## src/rtl/sar_busca4.sv

```systemverilog
// sar_busca4 -- successive-approximation search controller.
//
// Drives the B word of an external combinational magnitude comparator and
// binary-searches the unknown A word from the AmaiorB / AmenorB / AigualB
// flags. The search starts at the MSB and settles one bit per cycle. It can
// also finish early when the comparator reports equality.
//
// State table
//   state  | meaning
//   OCIOSO | idle; inicio starts a search, B keeps its last value
//   TESTE  | one decision per clock using the flags for the current B
//   FIM    | pronto pulse for one cycle, then back to OCIOSO
//
// Ports
//   clk        in   rising-edge clock
//   rst_n      in   asynchronous active-low reset
//   inicio     in   start request, honoured only in OCIOSO
//   AmaiorB    in   comparator flag A > B
//   AmenorB    in   comparator flag A < B
//   AigualB    in   comparator flag A = B
//   B          out  registered trial word to the comparator
//   ocupado    out  high while in TESTE
//   pronto     out  high while in FIM (one cycle)
//   erro       out  flags were not one-hot; held until next accepted inicio
//   resultado  out  found A value; held until the next completion
module sar_busca4 #(
  parameter int WIDTH = 4
) (
  input  logic             clk,
  input  logic             rst_n,
  input  logic             inicio,
  input  logic             AmaiorB,
  input  logic             AmenorB,
  input  logic             AigualB,
  output logic [WIDTH-1:0] B,
  output logic             ocupado,
  output logic             pronto,
  output logic             erro,
  output logic [WIDTH-1:0] resultado
);

  typedef enum logic [1:0] {
    OCIOSO = 2'd0,
    TESTE  = 2'd1,
    FIM    = 2'd2
  } stateT;

  localparam logic [WIDTH-1:0] msbOne = {1'b1, {(WIDTH-1){1'b0}}};

  stateT            state;
  stateT            stateNext;
  // Bit pointer kept one-hot so that stepping to the next bit and clearing
  // the tested bit are pure shifts/masks; no decrementer is needed.
  logic [WIDTH-1:0] idx;
  logic [WIDTH-1:0] idxNext;
  logic [WIDTH-1:0] bNext;
  logic [WIDTH-1:0] resultadoNext;
  logic             erroNext;
  logic [2:0]       flags;
  logic             flagsOk;
  logic [WIDTH-1:0] trial;

  always_ff @(posedge clk or negedge rst_n) begin
    if (!rst_n) begin
      state     <= OCIOSO;
      B         <= '0;
      idx       <= '0;
      resultado <= '0;
      erro      <= 1'b0;
    end else begin
      state     <= stateNext;
      B         <= bNext;
      idx       <= idxNext;
      resultado <= resultadoNext;
      erro      <= erroNext;
    end
  end

  assign flags   = {AmaiorB, AmenorB, AigualB};
  assign flagsOk = (flags == 3'b100) || (flags == 3'b010) || (flags == 3'b001);
  // Tested bit is dropped when A < B, kept when A > B.
  assign trial   = AmenorB ? (B & ~idx) : B;

  always_comb begin
    stateNext     = state;
    bNext         = B;
    idxNext       = idx;
    resultadoNext = resultado;
    erroNext      = erro;
    case (state)
      OCIOSO: begin
        if (inicio) begin
          bNext     = msbOne;
          idxNext   = msbOne;
          erroNext  = 1'b0;
          stateNext = TESTE;
        end
      end
      TESTE: begin
        if (!flagsOk) begin
          resultadoNext = '0;
          erroNext      = 1'b1;
          stateNext     = FIM;
        end else if (AigualB) begin
          resultadoNext = B;
          stateNext     = FIM;
        end else if (idx[0]) begin
          resultadoNext = trial;
          bNext         = trial;
          stateNext     = FIM;
        end else begin
          bNext   = trial | (idx >> 1);
          idxNext = idx >> 1;
        end
      end
      FIM: begin
        stateNext = OCIOSO;
      end
      default: begin
        stateNext = OCIOSO;
      end
    endcase
  end

  always_comb begin
    ocupado = (state == TESTE);
    pronto  = (state == FIM);
  end

endmodule

```

## config.mk

```make
export PLATFORM = ihp-sg13g2
export DESIGN_NAME = sar_busca4
export DESIGN_NICKNAME = d
export VERILOG_FILES = /design/src/rtl/sar_busca4.sv
export SDC_FILE = /design/constraint.sdc
export NUM_CORES = 1
export LEC_CHECK = 0
export ABC_AREA = 1
export BUFFER_PORTS_ARGS = -buffer_cell sg13g2_buf_1
export CAP_MARGIN = 20
export CORE_AREA = 20 20 83 86
export CTS_CLUSTER_DIAMETER = 30
export DETAILED_ROUTE_END_ITERATION = 7
export DIE_AREA = 0 0 103 106
export GPL_ROUTABILITY_DRIVEN = 0
export REMOVE_ABC_BUFFERS = 1
export SYNTH_ARGS = -nofsm -noshare
export SYNTH_HDL_FRONTEND = slang
export SYNTH_SLANG_ARGS = --single-unit
```

## constraint.sdc

```tcl
create_clock -name clk -period 1.4 [get_ports clk]
set_clock_uncertainty 0.2 [all_clocks]
set_input_delay 0.28 -clock clk [delete_from_list [all_inputs] [get_ports clk]]
set_output_delay 0.28 -clock clk [all_outputs]
set_load 0.01 [all_outputs]
```

Word-level counts from Yosys, hierarchy flattened
Index checks and enable logic that the tools add are counted.

cells by class
  reduce and logical (&&, ||, !) cells = 9
  bitwise operators = 3
  eq/ne operators = 12
  mux-type cells = 21

operators with widths
  operator                                                                number
  4-bit two-way mux                                                       11
  4-bit case mux with 2 select lines                                      2
  2-bit two-way mux                                                       4
  2-bit != test (second input constant)                                   4
  5-bit AND reduction                                                     1
  4-bit AND                                                               1
  4-bit != test (second input constant)                                   1
  4-bit NOT                                                               1
  4-bit by 3-bit bitwise OR with 4-bit output                             1
  2-bit case mux with 2 select lines                                      1
  2-bit AND reduction                                                     2
  4-bit AND reduction                                                     1
  3-bit by 1-bit equality test with 1-bit output (second input constant)  1
  3-bit by 2-bit equality test with 1-bit output (second input constant)  1
  3-bit equality test (second input constant)                             1
  3-bit != test (second input constant)                                   1
  3-bit AND reduction                                                     1
  2-bit by 1-bit equality test with 1-bit output (second input constant)  1
  2-bit equality test (second input constant)                             1
  2-bit logical NOT                                                       1
  1-bit logical OR                                                        2
  1-bit two-way mux                                                       2
  2-bit by 1-bit != test with 1-bit output (second input constant)        1
  1-bit case mux with 2 select lines                                      1
  2-bit nonzero test                                                      1

storage, ports and cells
  flip-flop bits (word level) = 15
  bits of input ports = 6
  output and inout bits = 11

Depth between registers and ports, before layout
Gate-level depths: netlist of the first run.

  word-level depth = 8
  depth in mapped cells = 8
  gate-level depth less buffers = 8

Least setup slack after synthesis of the first run
No wires, ideal clock.

  path type = in2reg
  from = input AmenorB
  to = register B[0]
  arrival = 0.779 ns
  path slack = 0.293 ns
  stages = 8
  setup time = 0.129 ns
  required time = 1.071 ns
  cell sequence = nor2_1 > inv_1 > nand2_1 > nand3_1 > nand2_1 > buf_4 > nand2_1 > o21ai_1

on the way
  cells in the longest elaborated chain, start to end = 6
  elaborated cells between the ends (all ways) = 13
  classes of those cells = 4 x eq/ne; 5 x mux; 1 x bitwise; 3 x reduce/logical

RTL lines
  item                                         line  text
  start: declaration                           33    input logic AmenorB,
  4-bit two-way mux                            82    assign trial = AmenorB ? (B & ~idx) : B;
  4-bit by 3-bit bitwise OR with 4-bit output  112   bNext = trial | (idx >> 1);
  4-bit two-way mux                            107   end else if (idx[0]) begin
  4-bit two-way mux                            104   end else if (AigualB) begin
  4-bit two-way mux                            100   if (!flagsOk) begin
  4-bit case mux with 2 select lines           90    case (state)
  end signal: assignment                       72    B <= bNext;
  end: declaration                             35    output logic [WIDTH-1:0] B,

Several ways; a longest one is shown, not always the timed one. The select of a mux whose other input is x is not followed.
A chain may end at the register's enable or synchronous reset.

Final worst setup path of the first run
  from = register state[0]
  to = register B[0]

on the way
  cells in the longest elaborated chain, start to end = 3
  elaborated cells between the ends (all ways) = 8
  classes of those cells = 4 x eq/ne; 1 x mux; 3 x reduce/logical

RTL lines
  item                                                                                 line  text
  start: declaration                                                                   50    stateT state;
  start signal: assignment                                                             71    state <= stateNext;
  2-bit by 1-bit equality test with 1-bit output or 2-bit logical NOT (tied branches)  90
  2-bit by 1-bit != test with 1-bit output (no source line) (tied with other cells)    n/a
  4-bit AND reduction (no source line)                                                 n/a

Several ways; a longest one is shown, not always the timed one.

==> flow_metrics.env, run 1 <==
export IMPL_status="finished clean"
export IMPL_max_vdd_ir_drop_v=0.00355
export IMPL_cp_data_required_time_ps=1250
export IMPL_setup_viol=0
export IMPL_synth_top_cell_by_area="dfrbpq_1"
export IMPL_metal3RoutedLength_um=1200
export IMPL_seqPwrFrac_pct=62.7
export IMPL_crit_fanout=8
export IMPL_cp_arrival_ps=1020
export IMPL_grt_setup_unrepaired="no"
export IMPL_swShare_pct=26.2
export IMPL_synthToLayoutAreaGrowth_pct=18.1
export IMPL_io_pins=17
export IMPL_die_w_um=103
export IMPL_hold_start="resultado[2]"
export IMPL_core_area_sq_um=3770
export IMPL_clk_path_buf_depth=2
export IMPL_cts_tree="done"
export IMPL_layout_drive_gt1_share_pct=10.2
export IMPL_r2r_setup_slack_ps=230
export IMPL_yosys_top_cells_count="nand2_1, dfrbpq_1, o21ai_1, nand3_1"
export IMPL_r2r_start="state[0]"
export IMPL_rows=16
export IMPL_htree_levels=2
export IMPL_vias=658
export IMPL_die_area_sq_um=10900
export IMPL_leakagePower_nw=140
export IMPL_drv_fanout=0
export IMPL_synth_area_leaders="dfrbpq_1, nand2_1, o21ai_1, nand3_1, a21oi_1"
export IMPL_antenna_cells=0
export IMPL_dr_wl_metal4_um=100
export IMPL_p_per_area_nw_per_um2=855
export IMPL_hold_end="resultado[2]"
export IMPL_cts_sinks=15
export IMPL_netlist_area_leader_share_pct=54.2
export IMPL_tns_ps=0
export IMPL_cts_hold_repair_buffers=0
export IMPL_synthDistinctLibCells=14
export IMPL_post_cts_resized=0
export IMPL_grt_pass1_vias=644
export IMPL_finalHoldViolCount=0
export IMPL_startpoint_type="flip-flop"
export IMPL_max_cap_violations=0
export IMPL_use_metal3_pct=5.76
export IMPL_yosysWarnings=1
export IMPL_postRouteAntennaNets=0
export IMPL_min_path_cells=2
export IMPL_multi_input_area_sq_um=541
export IMPL_drv_slew=0
export IMPL_metal2_usage_pct=9.43
export IMPL_fin_crit_ps=1170
export IMPL_tap_cells=0
export IMPL_end_kind="flip-flop"
export IMPL_hold_class="reg2reg"
export IMPL_clk_latency_ps=190
export IMPL_grt_max_degree=9
export IMPL_die_h_um=106
export IMPL_p_int_mw=1.01
export IMPL_initial_utilization_pct=35.9
export IMPL_overflow=0
export IMPL_routed_via_density=5.58
export IMPL_relSlewSlack_pct=90.6
export IMPL_drc=0
export IMPL_cts_buffers=5
export IMPL_instances_no_fill=118
export IMPL_syn_inst=89
export IMPL_fin_nets=125
export IMPL_synthesis_area_sq_um=1360
export IMPL_root_buffer="buf_2"
export IMPL_synth_most_common_cell="nand2_1"
export IMPL_hold_slack_ps=106
export IMPL_portBuffers=16
export IMPL_worst_pin_slew_ps=236
export IMPL_ys_flop_type="dfrbpq_1"
export IMPL_avgRoutedWirePerCell_um=21.5
export IMPL_period_share_pct=83.3
export IMPL_synth_ff_latch_count=15
export IMPL_reg2regPathDepth=7
export IMPL_yosysSeqAreaShare_pct=54.2
export IMPL_use_metal4_pct=0
export IMPL_fmax_mhz=858
export IMPL_reg2reg_to="B[0]"
export IMPL_routed_wl_um=2540
export IMPL_dp_cells=112
export IMPL_criticalPathCategory="reg2reg"
export IMPL_grt_usage_pct=3.66
export IMPL_grt_pass1_wl_um=4110
export IMPL_avgSynthCellArea_sq_um=15.2
export IMPL_wirelength_metal2_um=1230
export IMPL_clkTransAtPathRegs_ps=40
export IMPL_hpwlAfterDp_um=2030
export IMPL_clockPowerShare_pct=11.9
export IMPL_drt_iter0_drc=67
export IMPL_p_sw_uw=359
export IMPL_top_usage_layer="Metal2"
export IMPL_first_pass_iters=4
export IMPL_post_cts_setup_buffers=0
export IMPL_regArea_sq_um=735
export IMPL_antenna_found_initial=0
export IMPL_fillCellCount=251
export IMPL_combPwrFrac_pct=25.4
power by group through the flow:
| stage | Clock [mW] | Combinational, mW | Sequential [mW] |
|---|---|---|---|
| 2_1_floorplan | 0 | 0.180 | 0.870 |
| 3_3_place_gp | 0 | 0.352 | 0.863 |
| 3_5_place_dp | 0 | 0.354 | 0.867 |
| 4_1_cts | 0.169 | 0.355 | 0.859 |
| 5_1_grt | 0.187 | 0.395 | 0.875 |
| 6_report | 0.163 | 0.348 | 0.858 |
metrics by stage:
stage	instance area, sq um	setup WS (ps)	util (%)	total power, mW
2_1_floorplan	1340	201	-	1.05
3_3_place_gp	1550	148	41.1	1.22
3_5_place_dp	1550	113	41.1	1.22
4_1_cts	1600	224	42.4	1.38
5_1_grt	1600	135	42.4	1.46
6_report	1600	234	42.4	1.37
layer usage:
layer	vias to the layer above	part of all wire [%]
Metal5	-	0
Metal4	0	3.9
Metal3	19	47
Metal2	278	49
Metal1	361	-
sequential cells by signal, indices dropped and copies added, names as in the netlist:
register and count:
erro 1, idx 4, resultado 4, state 2
B 4
cell type report:
cell class | instances | share of cell area (%)
sequential | 15 | 45.9
multi-input combinational | 63 | 33.8
clock buffer | 5 | 2.83
timing repair buffer | 24 | 13.0
inverter | 10 | 4.08
clock inverter | 1 | 0.340
layout by cell type, fill, tap and decap left out:
cell type / n
buf_8: 2
nand3b_1: 1
nand3_1: 9
nor2_2: 1
o21ai_1: 12
inv_4: 2
nand2b_1: 6
and2_1: 2
dfrbpq_1: 15
a21oi_2: 1
inv_1: 9
buf_1: 21
buf_2: 6
nand2_1: 16
a21oi_1: 8
nor2_1: 7
logic make-up after synthesis:
family	Yosys count	share of synthesized area [%]
flops	15	54.2
simple gates	42	25.4
compound gates	21	14.5
buf+inv	11	5.89
critical path, stage by stage (launching register included):
cell and delay [ps]:
dfrbpq_1 210, inv_4 30, nor2_2 120, inv_4 50
o21ai_1 80, nand2_1 130, buf_8 120, o21ai_1 80
how the worst max path moves through the flow:
| stage | from | to | cells past startpoint |
|---|---|---|---|
| after CTS | state[0] | B[0] | 7 |
| after global routing | state[0] | B[0] | 7 |
| after detailed placement | AmenorB | B[0] | 9 |
| after global placement | AmenorB | B[0] | 9 |
| final | state[0] | B[0] | 7 |
| after floorplan | state[0] | idx[1] | 8 |
No activity file was read; power rests on OpenSTA's default activity.
==> inputs of run 2 (changes only) <==
--- a/config.mk
+++ b/config.mk
@@ -5,7 +5,7 @@
 export SDC_FILE = /design/constraint.sdc
 export NUM_CORES = 1
 export LEC_CHECK = 0
-export ABC_AREA = 1
+export ABC_AREA = 0
 export BUFFER_PORTS_ARGS = -buffer_cell sg13g2_buf_1
 export CAP_MARGIN = 20
 export CORE_AREA = 20 20 83 86
==> constraint.sdc (replaced) <==
create_clock -name clk -period 0.95 [get_ports clk]
set_clock_uncertainty 0.2 [all_clocks]
set_input_delay 0.19 -clock clk [delete_from_list [all_inputs] [get_ports clk]]
set_output_delay 0.19 -clock clk [all_outputs]
set_load 0.01 [all_outputs]
==> flow_metrics.env, run 2 <==
export IMPL_reg2reg_to="resultado[0]"
export IMPL_tns_ps=-636
export IMPL_cts_tree="done"
export IMPL_final_common_cell="buf_1"
export IMPL_status="complete, but fails checks"
export IMPL_multi_input_area_sq_um=584
export IMPL_instances_no_fill=131
export IMPL_yosys_top_cells_count="dfrbpq_1, inv_1, nand2_1, o21ai_1, mux2_1"
export IMPL_avgRoutedWirePerCell_um=21.9
export IMPL_ys_flop_type="dfrbpq_1"
export IMPL_drv_slew=0
export IMPL_cp_top_family="flip-flops"
export IMPL_initial_utilization_pct=35.7
export IMPL_cts_buffers=5
export IMPL_routed_via_density=5.53
export IMPL_grt_pass1_wl_um=4620
export IMPL_synth_area_leaders="dfrbpq_1, mux2_1, inv_1, o21ai_1, nand2_1"
export IMPL_vias=725
export IMPL_final_cell_area_sq_um=1860
export IMPL_r2r_setup_slack_ps=-90
export IMPL_criticalPathCategory="reg2reg"
export IMPL_crit_path_max_incr_delay_ps=230
export IMPL_hold_class="reg2reg"
export IMPL_finalHoldViolCount=0
export IMPL_core_area_sq_um=3770
export IMPL_grt_max_degree=9
export IMPL_tap_cells=0
export IMPL_portBuffers=16
export IMPL_syn_inst=80
export IMPL_hold_slack_ps=88.6
export IMPL_end_kind="flip-flop"
export IMPL_routed_wl_um=2870
export IMPL_grt_pass1_vias=712
export IMPL_clk_path_buf_depth=2
export IMPL_period_share_pct=109
export IMPL_postRouteAntennaNets=0
export IMPL_setup_ws_ps=-88.9
export IMPL_crit_fanout=8
export IMPL_regArea_sq_um=742
export IMPL_clkTransAtPathRegs_ps=50
export IMPL_max_vdd_ir_drop_v=0.00749
export IMPL_avgSynthCellArea_sq_um=16.8
export IMPL_synth_most_common_cell="dfrbpq_1"
export IMPL_cp_data_required_time_ps=810
export IMPL_die_w_um=103
export IMPL_r2r_start="state[0]"
export IMPL_startpoint_type="flip-flop"
export IMPL_placed_area_sq_um=1600
export IMPL_violations="negative setup slack"
export IMPL_antenna_found_initial=0
export IMPL_relSlewSlack_pct=94.6
export IMPL_hold_end="erro"
export IMPL_first_pass_iters=4
export IMPL_fin_nets=138
export IMPL_dp_cells=114
export IMPL_htree_levels=2
export IMPL_reg2regPathDepth=4
export IMPL_fmax_mhz=963
export IMPL_netlist_area_leader_share_pct=54.6
export IMPL_pre_cts_slack_ps=-256
export IMPL_clk_latency_ps=180
export IMPL_overflow=0
export IMPL_synth_ff_latch_count=15
export IMPL_cts_sinks=15
export IMPL_grt_usage_pct=3.93
export IMPL_synthDistinctLibCells=19
export IMPL_p_per_area_nw_per_um2=1210
export IMPL_drt_iter0_drc=39
export IMPL_synthToLayoutAreaGrowth_pct=38.1
export IMPL_biggestRegsByFlops="B x4, idx x4, resultado x4"
export IMPL_finish_utilization_pct=49.3
export IMPL_setup_viol=12
export IMPL_yosysWarnings=1
export IMPL_die_area_sq_um=10900
export IMPL_cp_startpoint="state[0]"
export IMPL_total_power_mw=2.26
export IMPL_root_buffer="buf_2"
export IMPL_rows=16
export IMPL_drv_fanout=0
export IMPL_cp_arrival_ps=900
export IMPL_layout_drive_gt1_share_pct=24.4
export IMPL_die_h_um=106
export IMPL_drc=0
export IMPL_min_path_cells=2
export IMPL_leakagePower_nw=129
export IMPL_hpwlAfterDp_um=2060
export IMPL_fillCellCount=224
export IMPL_grt_setup_unrepaired="yes"
export IMPL_critPathSlowestCell="dfrbpq_2"
export IMPL_crit_path_cell_trace="nand2_2, buf_4, nor2_2, mux2_1"
export IMPL_synth_top_cell_by_area="dfrbpq_1"
export IMPL_io_pins=17
export IMPL_max_cap_violations=0
export IMPL_final_cell_mix="buf_1, buf_2, dfrbpq_1, inv_1, o21ai_1"
export IMPL_hold_start="erro"
export IMPL_yosysSeqAreaShare_pct=54.6
export IMPL_cp_buffers_inverters=1
export IMPL_synthesis_area_sq_um=1350
export IMPL_antenna_cells=0
export IMPL_worst_pin_slew_ps=135
export IMPL_fin_crit_ps=1040
## run 2: what timing repair did
action | in CTS | in global routing
pin swaps | 14 | 10
setup buffers | 4 | 6
hold buffers | 0 | 1
endpoints found under the setup margin | 16 | 18
resized for setup | 17 | 7
endpoints found under the hold margin | 0 | 1
## run 2: worst max-delay path by stage
stage | to | depth (start not counted) | slack (ps)
floorplan | resultado[0] | 4 | -70
global placement | resultado[1] | 5 | -250
detailed placement | resultado[2] | 5 | -260
CTS | idx[2] | 4 | -90
global route | resultado[0] | 4 | -150
finish | resultado[0] | 4 | -90
## run 2: tightest hold or removal path, delay by kind of cell, from the launching register on
family	cells	cell delay [ps]
compound gates	1	40
simple gates	1	40
flops	1	180
## run 2: per-layer routing
layer   global-route usage (%)  wire [um]  vias to the layer above  share of wire [%]
Metal1                       -          -                      387                  -
Metal2                    10.7       1520                      307                 53
Metal5                       0          0                        -                  0
Metal3                    5.79       1200                       31                 42
Metal4                       0        142                        0                5.0
## run 2: final cells by class
| type | instances | share of cell area, % |
|---|---|---|
| Sequential cell | 15 | 39.9 |
| Multi-Input combinational cell | 53 | 31.4 |
| Timing Repair Buffer | 45 | 21.9 |
| Inverter | 12 | 4.10 |
| Clock buffer | 5 | 2.44 |
| Clock inverter | 1 | 0.293 |
## run 2: report_power, final
group | switching, mW | internal [mW]
clock | 0.141 | 0.107
sequential | 0.0981 | 1.13
combinational | 0.363 | 0.416
total | 0.602 | 1.65
## run 2: logic make-up (layout without fill, tap and decap cells)
family / Yosys count / after routing / synth area share, %
simple gates: 31 / 31 / 20.8
compound gates: 15 / 15 / 10.9
flops: 15 / 15 / 54.6
buf+inv: 12 / 63 / 4.85
mux: 5 / 5 / 6.74
xor+xnor: 2 / 2 / 2.16
==> inputs of run 3 (changes only) <==
--- a/config.mk
+++ b/config.mk
@@ -13,6 +13,7 @@
 export DETAILED_ROUTE_END_ITERATION = 7
 export DIE_AREA = 0 0 103 106
 export GPL_ROUTABILITY_DRIVEN = 0
+export MAX_ROUTING_LAYER = Metal4
 export REMOVE_ABC_BUFFERS = 1
 export SYNTH_ARGS = -nofsm -noshare
 export SYNTH_HDL_FRONTEND = slang
==> flow_metrics.env, run 3 (synthesized netlist as in run 2, its figures left out) <==
export IMPL_status="complete, but fails checks"
export IMPL_violations="negative setup slack"
export IMPL_hold_start="erro"
export IMPL_cp_data_required_time_ps=820
export IMPL_finalHoldViolCount=0
export IMPL_htree_levels=2
export IMPL_final_cell_mix="buf_1, buf_2, dfrbpq_1, inv_1, o21ai_1"
export IMPL_worst_pin_slew_ps=133
export IMPL_metal3RoutedLength_um=1230
export IMPL_routed_via_density=5.69
export IMPL_grt_pass1_wl_um=4630
export IMPL_grt_max_degree=9
export IMPL_drv_fanout=0
export IMPL_finish_utilization_pct=49.1
export IMPL_die_area_sq_um=10900
export IMPL_rows=16
export IMPL_fin_crit_ps=1030
export IMPL_drc=0
export IMPL_reg2reg_to="resultado[0]"
export IMPL_r2r_start="state[0]"
export IMPL_clk_latency_ps=190
export IMPL_leakagePower_nw=129
export IMPL_antenna_cells=0
export IMPL_setup_ws_ps=-83.5
export IMPL_hold_class="reg2reg"
export IMPL_cts_tree="done"
export IMPL_grt_setup_unrepaired="yes"
export IMPL_drt_iter0_drc=35
export IMPL_routed_wl_um=2810
export IMPL_io_pins=17
export IMPL_max_vdd_ir_drop_v=0.00750
export IMPL_die_w_um=103
export IMPL_r2r_setup_slack_ps=-80
export IMPL_die_h_um=106
export IMPL_placed_area_sq_um=1600
export IMPL_pre_cts_slack_ps=-256
export IMPL_root_buffer="buf_2"
export IMPL_drv_slew=0
export IMPL_instances_no_fill=130
export IMPL_reg2regPathDepth=4
export IMPL_criticalPathCategory="reg2reg"
export IMPL_fin_nets=137
export IMPL_antenna_found_initial=0
export IMPL_startpoint_type="flip-flop"
export IMPL_cts_sinks=15
export IMPL_tap_cells=0
export IMPL_synthToLayoutAreaGrowth_pct=37.7
export IMPL_top_layer="Metal4"
export IMPL_dr_wl_metal4_um=73
export IMPL_cts_buffers=5
export IMPL_biggestRegsByFlops="B x4, idx x4, resultado x4"
export IMPL_wirelength_metal2_um=1500
export IMPL_final_cell_area_sq_um=1850
export IMPL_end_kind="flip-flop"
export IMPL_initial_utilization_pct=35.7
export IMPL_postRouteAntennaNets=0
export IMPL_crit_fanout=8
export IMPL_layout_drive_gt1_share_pct=25.4
export IMPL_grt_pass1_vias=722
export IMPL_grt_usage_pct=5.52
export IMPL_fmax_mhz=968
export IMPL_hold_end="erro"
export IMPL_dp_cells=114
export IMPL_cp_arrival_ps=900
export IMPL_relSlewSlack_pct=94.7
export IMPL_overflow=0
export IMPL_first_pass_iters=4
export IMPL_min_path_cells=2
export IMPL_hpwlAfterDp_um=2060
export IMPL_vias=740
export IMPL_period_share_pct=109
export IMPL_clkTransAtPathRegs_ps=50
export IMPL_max_cap_violations=0
export IMPL_p_per_area_nw_per_um2=1220
export IMPL_setup_viol=10
export IMPL_final_common_cell="buf_1"
export IMPL_core_area_sq_um=3770
export IMPL_avgRoutedWirePerCell_um=21.6
export IMPL_clk_path_buf_depth=2
export IMPL_portBuffers=16
==> run 3: area by class of cell <==
class | count | area, sq um
multi-input cells | 53 | 584
inverters | 12 | 76.2
clock buffers | 5 | 45.4
repair buffers | 44 | 401
fillers | 224 | 1920
flip-flops and latches | 15 | 742
clock inverters | 1 | 5.44
==> run 3: stage by stage <==
| step | power, mW | TNS, ps | hold WS [ps] |
|---|---|---|---|
| final | 2.25 | -551 | 91.0 |
| after global routing | 2.38 | -1580 | 114 |
| after CTS | 2.18 | -637 | 7.49 |
| after detailed placement | 1.76 | -2960 | 74.7 |
| after global placement | 1.75 | -2890 | 70.6 |
| after floorplan | 1.52 | -417 | 73.3 |
==> run 3: worst max-delay path, cell delays in order (launching register included) <==
cell and delay (ps):
dfrbpq_2 230, nand2_2 90, buf_4 90, nor2_2 120, mux2_1 190
==> run 3: worst max-delay path by stage <==
stage	startpoint	to	slack, ps	cells after the start
final	state[0]	resultado[0]	-80	4
after global placement	AmaiorB	resultado[1]	-250	5
after CTS	idx[0]	idx[2]	-90	4
after detailed placement	AmenorB	resultado[2]	-260	5
after global routing	state[0]	resultado[0]	-150	4
after floorplan	AmenorB	resultado[0]	-70	4
==> run 3: power by group <==
part,internal (mW),switching [mW]
Combinational,0.415,0.358
Sequential,1.13,0.0991
Clock,0.107,0.146
==> run 3: layer usage <==
| layer | up-vias | GRT usage (%) |
|---|---|---|
| Metal1 | 380 | - |
| Metal2 | 344 | 10.6 |
| Metal3 | 16 | 5.83 |
| Metal4 | 0 | 0 |
| Metal5 | - | - |
==> run 3: repair_timing <==
action,4_1_cts,5_1_grt
setup buffers,4,5
pin swaps,14,10
hold buffers,0,1
gates resized for setup,17,8
hold endpoints to repair,0,1
endpoints found under the setup margin,16,18
